[src/rtl/tristate_bus_arbiter.sv]
// Round-robin output-enable controller for a shared tri-state bus.
// Grants one driver at a time, limits each tenure to MAX_HOLD cycles and
// forces TURNAROUND idle cycles (all oe low) between consecutive owners.
module tristate_bus_arbiter #(
    parameter int N_MASTERS  = 4,
    parameter int MAX_HOLD   = 8,
    parameter int TURNAROUND = 1,
    parameter int OW         = $clog2(N_MASTERS)
) (
    input  logic                 clk,
    input  logic                 rst_n,
    input  logic [N_MASTERS-1:0] req,
    output logic [N_MASTERS-1:0] oe,
    output logic [OW-1:0]        owner,
    output logic                 bus_busy,
    output logic                 in_turn
);

    localparam int HW = $clog2(MAX_HOLD + 1);
    localparam int TW = $clog2(TURNAROUND + 1);

    localparam logic [HW-1:0] HOLD_LIMIT = HW'(MAX_HOLD);
    localparam logic [TW-1:0] TURN_LIMIT = TW'(TURNAROUND);
    localparam logic [OW-1:0] LAST_INIT  = OW'(N_MASTERS - 1);

    typedef enum logic [1:0] {
        IDLE  = 2'd0,
        GRANT = 2'd1,
        TURN  = 2'd2
    } state_t;

    state_t                 state_q, state_d;
    logic [HW-1:0]          hold_cnt_q, hold_cnt_d;
    logic [TW-1:0]          turn_cnt_q, turn_cnt_d;
    logic [OW-1:0]          last_owner_q, last_owner_d;
    logic [N_MASTERS-1:0]   oe_d;
    logic [OW-1:0]          owner_d;
    logic                   in_turn_d;
    logic [OW-1:0]          pick;
    logic                   any_req;

    // First requester found scanning upward from the one after `last`,
    // wrapping around, so the previous owner ends up with lowest priority.
    function automatic logic [OW-1:0] rr_pick(input logic [N_MASTERS-1:0] r,
                                              input logic [OW-1:0]        last);
        logic [OW-1:0] sel;
        logic [OW-1:0] cand;
        logic          found;
        int            idx;
        sel   = '0;
        found = 1'b0;
        for (int i = 1; i <= N_MASTERS; i++) begin
            idx  = (int'(last) + i) % N_MASTERS;
            cand = OW'(idx);
            if (!found && r[cand]) begin
                sel   = cand;
                found = 1'b1;
            end
        end
        return sel;
    endfunction

    function automatic logic [N_MASTERS-1:0] to_onehot(input logic [OW-1:0] i);
        logic [N_MASTERS-1:0] v;
        v    = '0;
        v[i] = 1'b1;
        return v;
    endfunction

    assign pick    = rr_pick(req, last_owner_q);
    assign any_req = |req;

    // Next-state and next-output decode for the IDLE/GRANT/TURN controller.
    always_comb begin
        state_d      = state_q;
        oe_d         = oe;
        owner_d      = owner;
        in_turn_d    = in_turn;
        hold_cnt_d   = hold_cnt_q;
        turn_cnt_d   = turn_cnt_q;
        last_owner_d = last_owner_q;

        case (state_q)
            IDLE: begin
                oe_d      = '0;
                in_turn_d = 1'b0;
                if (any_req) begin
                    oe_d       = to_onehot(pick);
                    owner_d    = pick;
                    hold_cnt_d = HW'(1);
                    state_d    = GRANT;
                end
            end

            GRANT: begin
                // Other requesters never preempt; only the owner dropping
                // its request or the tenure limit ends the grant.
                if (!req[owner] || (hold_cnt_q == HOLD_LIMIT)) begin
                    oe_d         = '0;
                    last_owner_d = owner;
                    in_turn_d    = 1'b1;
                    turn_cnt_d   = TW'(1);
                    state_d      = TURN;
                end else begin
                    hold_cnt_d = hold_cnt_q + 1'b1;
                end
            end

            TURN: begin
                oe_d      = '0;
                in_turn_d = 1'b1;
                if (turn_cnt_q < TURN_LIMIT) begin
                    turn_cnt_d = turn_cnt_q + 1'b1;
                end else begin
                    // Gap complete: hand the bus straight to the next
                    // requester, or fall back to IDLE if nobody wants it.
                    in_turn_d = 1'b0;
                    if (any_req) begin
                        oe_d       = to_onehot(pick);
                        owner_d    = pick;
                        hold_cnt_d = HW'(1);
                        state_d    = GRANT;
                    end else begin
                        state_d = IDLE;
                    end
                end
            end

            default: begin
                oe_d      = '0;
                in_turn_d = 1'b0;
                state_d   = IDLE;
            end
        endcase
    end

    // State and registered outputs; reset drops every oe line immediately.
    always_ff @(posedge clk or negedge rst_n) begin
        if (!rst_n) begin
            state_q      <= IDLE;
            hold_cnt_q   <= '0;
            turn_cnt_q   <= '0;
            last_owner_q <= LAST_INIT;
            oe           <= '0;
            owner        <= '0;
            bus_busy     <= 1'b0;
            in_turn      <= 1'b0;
        end else begin
            state_q      <= state_d;
            hold_cnt_q   <= hold_cnt_d;
            turn_cnt_q   <= turn_cnt_d;
            last_owner_q <= last_owner_d;
            oe           <= oe_d;
            owner        <= owner_d;
            bus_busy     <= |oe_d;
            in_turn      <= in_turn_d;
        end
    end

    // Two drivers must never be enabled together, and none during a gap.
    a_oe_onehot0: assert property (@(posedge clk) disable iff (!rst_n)
                                   $onehot0(oe));
    a_no_oe_in_turn: assert property (@(posedge clk) disable iff (!rst_n)
                                      !(in_turn && (oe != '0)));

endmodule

[config.mk]
export PLATFORM = ihp-sg13g2
export DESIGN_NAME = tristate_bus_arbiter
export DESIGN_NICKNAME = d
export VERILOG_FILES = /design/src/rtl/tristate_bus_arbiter.sv
export SDC_FILE = /design/constraint.sdc
export NUM_CORES = 1
export LEC_CHECK = 0
export BUFFER_PORTS_ARGS = -buffer_cell sg13g2_buf_1
export CAP_MARGIN = 20
export CORE_AREA = 20 20 83 86
export DETAILED_ROUTE_END_ITERATION = 8
export DIE_AREA = 0 0 103 106
export GPL_ROUTABILITY_DRIVEN = 0
export PLACE_DENSITY = 0.63
export SETUP_SLACK_MARGIN = 0.2
export SLEW_MARGIN = 5
export SYNTH_ARGS = -nofsm -noshare
export SYNTH_HDL_FRONTEND = slang
export SYNTH_SLANG_ARGS = --single-unit
[constraint.sdc]
create_clock -name clk -period 1.97 [get_ports clk]
set_clock_uncertainty 0.2 [all_clocks]
set_input_delay 0.197 -clock clk [delete_from_list [all_inputs] [get_ports clk]]
set_output_delay 0.197 -clock clk [all_outputs]
set_load 0.01 [all_outputs]
==> After elaboration in Yosys (flattened, before gate mapping) <==
Index checks and enable logic that the tools add are counted.
{ "classes": {"n_eq_ne": 8, "magnitude_cmp": 8, "n_mul": 0, "n_reduce_logical": 20, "n_mux": 40, "div_mod_pow": 0, "shifts": 0, "bitwise_logic": 0, "addsub": 6} }
{ "ops": {"columns": ["operator", "n"], "rows": [
  ["2-to-1 mux 4 bit", 6],
  ["case mux 4 bit (3 select lines)", 2],
  ["less-than comparator 2 x 3 -> 1 bit (second input constant)", 6],
  ["2-to-1 mux 2 bit", 9],
  ["2-to-1 mux 1 bit", 13],
  ["binary-select mux 1 bit (select 2 bit)", 5],
  ["inequality test 2 bit (second input constant)", 5],
  ["AND reduction 3 bit", 3],
  ["OR reduction 4 bit", 2],
  ["case mux 2 bit (3 select lines)", 1],
  ["adder 2 x 1 -> 2 bit (second input constant)", 2],
  ["adder 2 bit (second input constant)", 2],
  ["adder 4 x 1 -> 4 bit (second input constant)", 1],
  ["equality test 4 bit (second input constant)", 1],
  ["logical AND 1 bit", 4],
  ["logical NOT 1 bit", 4],
  ["case mux 1 bit (2 select lines)", 2],
  ["case mux 2 bit (2 select lines)", 1],
  ["AND reduction 2 bit", 2],
  ["nonzero test 2 bit", 2],
  ["nonzero test 3 bit", 1],
  ["demux 1 bit (select 2 bit)", 1],
  ["equality test 2 x 1 -> 1 bit (second input constant)", 1],
  ["equality test 2 bit (second input constant)", 1],
  ["other kinds (5)", 5]
]} }
{ "totals": {"rom_bits": 0, "ram_bits": 0, "latchBits": 0, "out_inout_bits": 8, "regBits": 17, "n_memories": 0} }

==> Longest topological paths before layout <==
Gate-level depths: netlist (run 1).
{ "depth": {"depth_word": 21, "mapped_depth": 5, "ltp_nobuf": 4} }

==> Worst setup path after synthesis (run 1) <==
Ideal clock, no wire load.
{ "synth_path": {"path_type": "register to register", "from": "register state_q[0]", "to": "register last_owner_q[1]", "required_ns": 1.651, "period_less_slack_ns": 1.171, "stages_incl_launch_ff": 5, "setup_slack_ns": 0.799, "arrival_time_ns": 0.853, "path_cell_list": "dfrbpq_1 nor2b_2 nand4_1 and3_2 mux2_1"} }
{ "synth_via": {"elab_chain_len": 2} }
{ "synth_rtl": {"columns": ["element", "line", "rtl"], "rows": [
  ["start: declaration", "32", "state_t state_q, state_d;"],
  ["start signal: assignment", "149", "state_q <= state_d;"],
  ["equality test 2 x 1 -> 1 bit", "83", "case (state_q)"],
  ["AND reduction 2 bit (no line)", null, null],
  ["end signal: assignment", "152", "last_owner_q <= last_owner_d;"],
  ["end: declaration", "35", "logic [OW-1:0] last_owner_q, last_owner_d;"]
]} }
No other way between the ends.
A chain may end at the register's enable or synchronous reset.

==> Final worst setup path (run 1) <==
Ends and elaborated chain as after synthesis.

==> impl_metrics.ini, run 1 <==
[synthesis]
yosysTopAreaCellShare_pct = 47.7
synth_area_per_cell_um2 = 17.0
synth_fp_nets = 109
netlist_area_um2 = 1750
ys_seq_area_share_pct = 47.7
syn-instance-count = 103
synthFlopType = dfrbpq_1
ys_ff_latch = 17
synth_cell_types = 28
synthTopCellsByCount = dfrbpq_1, o21ai_1, inv_1, nor2_1
yosysMostFrequentCell = dfrbpq_1
synth_warnings = 1
yosysTopAreaCell = dfrbpq_1
yosys-top-cells-area = dfrbpq_1, o21ai_1, mux2_1

[timing]
worst_hold_slack_ns = 0.0730
rsz0062_at_grt = no
drv_fanout = 0
hold_violations = 0
fin_crit_ns = 1.32
fmax_mhz = 756
maxSlewHeadroom_pct = 89.5
setup_viol = 0
setup_tns_ns = 0
fin_ws_ns = 0.648
slew_violations = 0
timing.final.crit_share_pct = 67.1
worst_slew_pin_slew_ns = 0.263

[floorplanning]
taps = 0
die_w_um = 103
chipHeight_um = 106
rows = 16
dieArea_um2 = 10900
coreArea_um2 = 3770
floorplan.initialDensity_pct = 46.3
io_pins = 14

[worst_setup_path]
crit_chain = nor2b_2, nand4_1, and3_2, mux2_1
cp-end-kind = register
crit_slowest_cell = nand4_1
crit_type = reg -> reg
worst_ep_required_time_ns = 1.84
worst-path-buf-inv = 0
cp_top_family = simple AND/OR/NAND/NOR gates
path_max_fanout = 7
cp-start-kind = register
arrival_ns = 1.19
critPathMaxStageDelay_ns = 0.26

[pwr]
combPwrFrac_pct = 33.7
internal-power_uw = 944
leakage_uw = 0.122
p_sw_uw = 398
swShare_pct = 29.7
power_density_nw_per_um2 = 697
pwr-share-seq_pct = 56.5
clkPwrFrac_pct = 9.7
ir_drop_v = 0.00315

[global_routing]
grt_max_degree = 9
grtUsageTotal_pct = 4.37
overflow = 0
grt_pass1_wl_mm = 5.10
grt_pass1_vias = 854
grt_antenna_before_repair = 0

[routing]
drt-total-wl_mm = 3.00
ant_nets = 0
drt-initial-drc-count = 34
dr.pass1.iters = 4
detail_route.vias_per_cell = 6.39
detail_route.wl_per_cell_um = 23.8
route.layer.metal2.wl_mm = 1.58
wl_metal3_mm = 1.36
route.vias.total = 805
drc = 0
wl_metal4_um = 57

[clock_network]
cts_htree_levels = 2
cts_tree = done
ctsHoldBuffers = 0
cts_setup_buffers = 0
clk_pin_slew_ns = 0.05
cts-root-buf = buf_2
clockBufferDepth = 2
cts_sinks = 17
cts_resized = 0
cts_buffers = 5
clk_latency_ns = 0.19

[placement]
dp_hpwl_mm = 2.40
port_buffers = 13
dpl.cell_count = 118
dp_worst_setup_slack_ns = 0.617

[final_layout]
final_util_pct = 51.0
fillCellCount = 228
drive_gt1_share_pct = 9.52
diodes = 0
stdcell_count = 126
area_delta_synth_final_pct = 10.2
layout.nets = 131

[hold_path]
holdCritPathClass = in -> async

[run_status]
outcome = completed

[job]
maxCapViolations = 0
[state kept, by name, summed over array words and instances (netlist names)]
signal / count
oe: 4
turn_cnt_q: 1
state_q: 2
last_owner_q: 2
hold_cnt_q: 4
owner: 2
in_turn: 1
bus_busy: 1
[metrics by stage]
step / area (µm²) / total power (µW)
floorplan: 1750 / 1080
global placement: 1860 / 1220
detailed placement: 1860 / 1220
CTS: 1930 / 1350
global route: 1930 / 1440
finish: 1930 / 1340
[cell usage in the layout (no fill, tap or decap), types with 3 or more instances in the layout]
| cell type | netlist | routed |
|---|---|---|
| buf_2 | 0 | 5 |
| nor2b_1 | 4 | 4 |
| nand2_1 | 4 | 4 |
| nand4_1 | 5 | 5 |
| mux2_1 | 6 | 6 |
| nand3_1 | 6 | 6 |
| buf_1 | 1 | 15 |
| nor2_1 | 7 | 7 |
| and2_1 | 3 | 3 |
| dfrbpq_1 | 17 | 17 |
| o21ai_1 | 13 | 13 |
| a221oi_1 | 3 | 3 |
| nand2b_1 | 6 | 6 |
| a21oi_1 | 3 | 3 |
| nand3b_1 | 3 | 3 |
| a22oi_1 | 3 | 3 |
| inv_1 | 7 | 10 |
[power groups by stage]
stage	clock network, µW	registers, µW	logic, µW
final	131	758	453
after CTS	138	758	456
after global placement	0	765	451
after global routing	151	777	507
after floorplan	0	756	329
after detailed placement	0	765	453
[final timing paths]
check	from	end	slack, ns	depth (start not counted)
worst max-delay path	state_q[0]	last_owner_q[1]	0.65	4
worst min-delay path	rst_n	last_owner_q[1]	0.07	1
worst max register to register	state_q[0]	last_owner_q[1]	0.65	4
worst min register to register	oe[3]	oe[3]	0.11	2
max in group asynchronous	rst_n	oe[3]	1.11	3
min in group clk	oe[3]	oe[3]	0.11	2
[layer usage]
metal / vias up / GRT usage (%) / share of wire, %
Metal1: 436 / - / -
Metal2: 358 / 11.4 / 53
Metal3: 11 / 6.81 / 45
Metal4: 0 / 0 / 1.9
Metal5: - / 0 / 0
[cell type report]
cell class	instances	area [µm²]	share of cell area, %
inverter	7	38.1	1.98
sequential	17	833	43.3
timing repair buffer	16	123	6.41
multi-input combinational	78	869	45.1
clock buffer	5	45.4	2.36
clock inverter	3	16.3	0.848
[logic make-up after synthesis]
logic type / Yosys count / share of synthesized area, %
DFF: 17 / 47.7
AOI/OAI and AO/OA: 23 / 13.4
muxes: 7 / 8.41
buffers and inverters: 8 / 2.60
and+or+nand+nor: 48 / 27.9
Note: power is estimated with default switching activity, not from simulation.
==> inputs of run 2 (changes only) <==
==> constraint.sdc (replaced) <==
create_clock -name clk -period 1.25 [get_ports clk]
set_clock_uncertainty 0.2 [all_clocks]
set_input_delay 0.125 -clock clk [delete_from_list [all_inputs] [get_ports clk]]
set_output_delay 0.125 -clock clk [all_outputs]
set_load 0.01 [all_outputs]
==> run 2 against run 1 <==
Compared with the run above:
- maximum frequency increased by 15%
- wire length increased by 14%
- hold slack got worse by 0.048 ns
- sequential power increased by 54%
- total power increased by 74%
- cell area increased by 12%
==> impl_metrics.ini, run 2 (synthesized netlist as in run 1, its figures left out) <==
[run_status]
outcome = completed

[routing]
detail_route.wl_per_cell_um = 22.2
ant_nets = 0
route.layer.metal2.wl_mm = 1.78
drt-total-wl_mm = 3.42
drc = 0
dr.pass1.iters = 4
detail_route.vias_per_cell = 6.22
wl_metal3_mm = 1.55
route.vias.total = 958
wl_metal4_um = 97
drt-initial-drc-count = 38

[timing]
rsz0062_at_grt = yes
worst_slew_pin_slew_ns = 0.226
maxSlewHeadroom_pct = 91.0
drv_fanout = 0
setup_viol = 0
fin_crit_ns = 1.15
slew_violations = 0
timing.final.crit_share_pct = 92.2
fmax_mhz = 868
hold_violations = 0
setup_tns_ns = 0

[global_routing]
overflow = 0
grtUsageTotal_pct = 4.75
grt_pass1_vias = 1002
grt_antenna_before_repair = 0
grt_max_degree = 9
grt_pass1_wl_mm = 5.65

[clock_network]
cts-root-buf = buf_2
cts_tree = done
clk_pin_slew_ns = 0.06
cts_htree_levels = 2
clk_latency_ns = 0.19
cts_buffers = 5
cts_sinks = 17
clockBufferDepth = 2
ctsHoldBuffers = 0

[final_layout]
stdcell_count = 154
layout_commonest_cell = buf_1
drive_gt1_share_pct = 18.2
diodes = 0
largestRegisters = hold_cnt_q (4), oe (4)
layout.nets = 159
layout_common_cells = buf_1, o21ai_1, dfrbpq_1, buf_2, inv_1
final_util_pct = 57.4
fillCellCount = 211
area_delta_synth_final_pct = 23.9

[placement]
dp_hpwl_mm = 2.47
dpl.cell_count = 127
port_buffers = 13

[pwr]
leakage_uw = 0.110
power_density_nw_per_um2 = 1080
ir_drop_v = 0.00493

[worst_setup_path]
crit_slowest_cell = dfrbpq_2
arrival_ns = 1.03
cp-end-kind = register
cp-start-kind = register
crit_type = reg -> reg
worst_ep_required_time_ns = 1.13
crit_start = owner[1]
path_max_fanout = 5
crit_chain = mux2_1, or3_1, and3_2, mux2_1
critPathMaxStageDelay_ns = 0.22
crit_top_cell = mux2_1
r2r_start = owner[1]
reg2regPathDepth = 4

[hold_path]
holdCritPathClass = in -> async

[floorplanning]
dieArea_um2 = 10900
io_pins = 14
chipHeight_um = 106
rows = 16
die_w_um = 103
taps = 0
coreArea_um2 = 3770
floorplan.initialDensity_pct = 46.3

[job]
maxCapViolations = 0
run 2: stage by stage:
step | total power, µW | setup slack (ns) | area [µm²] | hold WS (ns)
4_1_cts | 2280 | 0.0963 | 2100 | 0.0263
3_5_place_dp | 1980 | 0.0257 | 1930 | 0.0921
5_1_grt | 2500 | 0.0419 | 2160 | 0.00753
6_report | 2330 | 0.0978 | 2160 | 0.0246
3_3_place_gp | 1970 | 0.0518 | 1930 | 0.0899
2_1_floorplan | 1760 | 0.129 | 1770 | 0.0220
run 2: timing repair:
item / CTS / global route
endpoints found under the hold margin: 0 / 0
resized for setup: 6 / 3
endpoints found under the setup margin: 16 / 17
setup buffers: 12 / 7
pin swaps: 9 / 8
run 2: cell type report:
type / instances / area [µm²] / share of cell area [%]
multi-input combinational: 78 / 884 / 40.8
timing repair buffer: 44 / 337 / 15.6
inverter: 7 / 38.1 / 1.76
clock inverter: 3 / 16.3 / 0.754
sequential: 17 / 844 / 39.0
clock buffer: 5 / 45.4 / 2.10
run 2: path summary, 6_finish.rpt:
| check | end | slack [ns] |
|---|---|---|
| worst max-delay path | last_owner_q[1] | 0.1 |
| worst min-delay path | hold_cnt_q[3] | 0.02 |
| worst max register to register | last_owner_q[1] | 0.1 |
| worst min register to register | oe[3] | 0.11 |
| max in group asynchronous | state_q[1] | 0.60 |
| min in group clk | oe[3] | 0.11 |
run 2: where the power goes:
group | switching [µW] | internal (µW)
Clock | 126 | 86.6
Combinational | 463 | 490
Sequential | 112 | 1050
Total | 701 | 1630
run 2: critical path, delay by kind of cell, from the launching register on:
kind / cells / cell delay [ns]
flip-flops: 1 / 0.22
multiplexers: 2 / 0.29
AND/OR/NAND/NOR: 2 / 0.33
run 2: routing by layer:
layer / vias up / track usage (%) / share of wire, %
Metal5: - / 0 / 0
Metal4: 0 / 0 / 2.8
Metal3: 21 / 7.87 / 45
Metal2: 444 / 11.7 / 52
Metal1: 493 / - / -
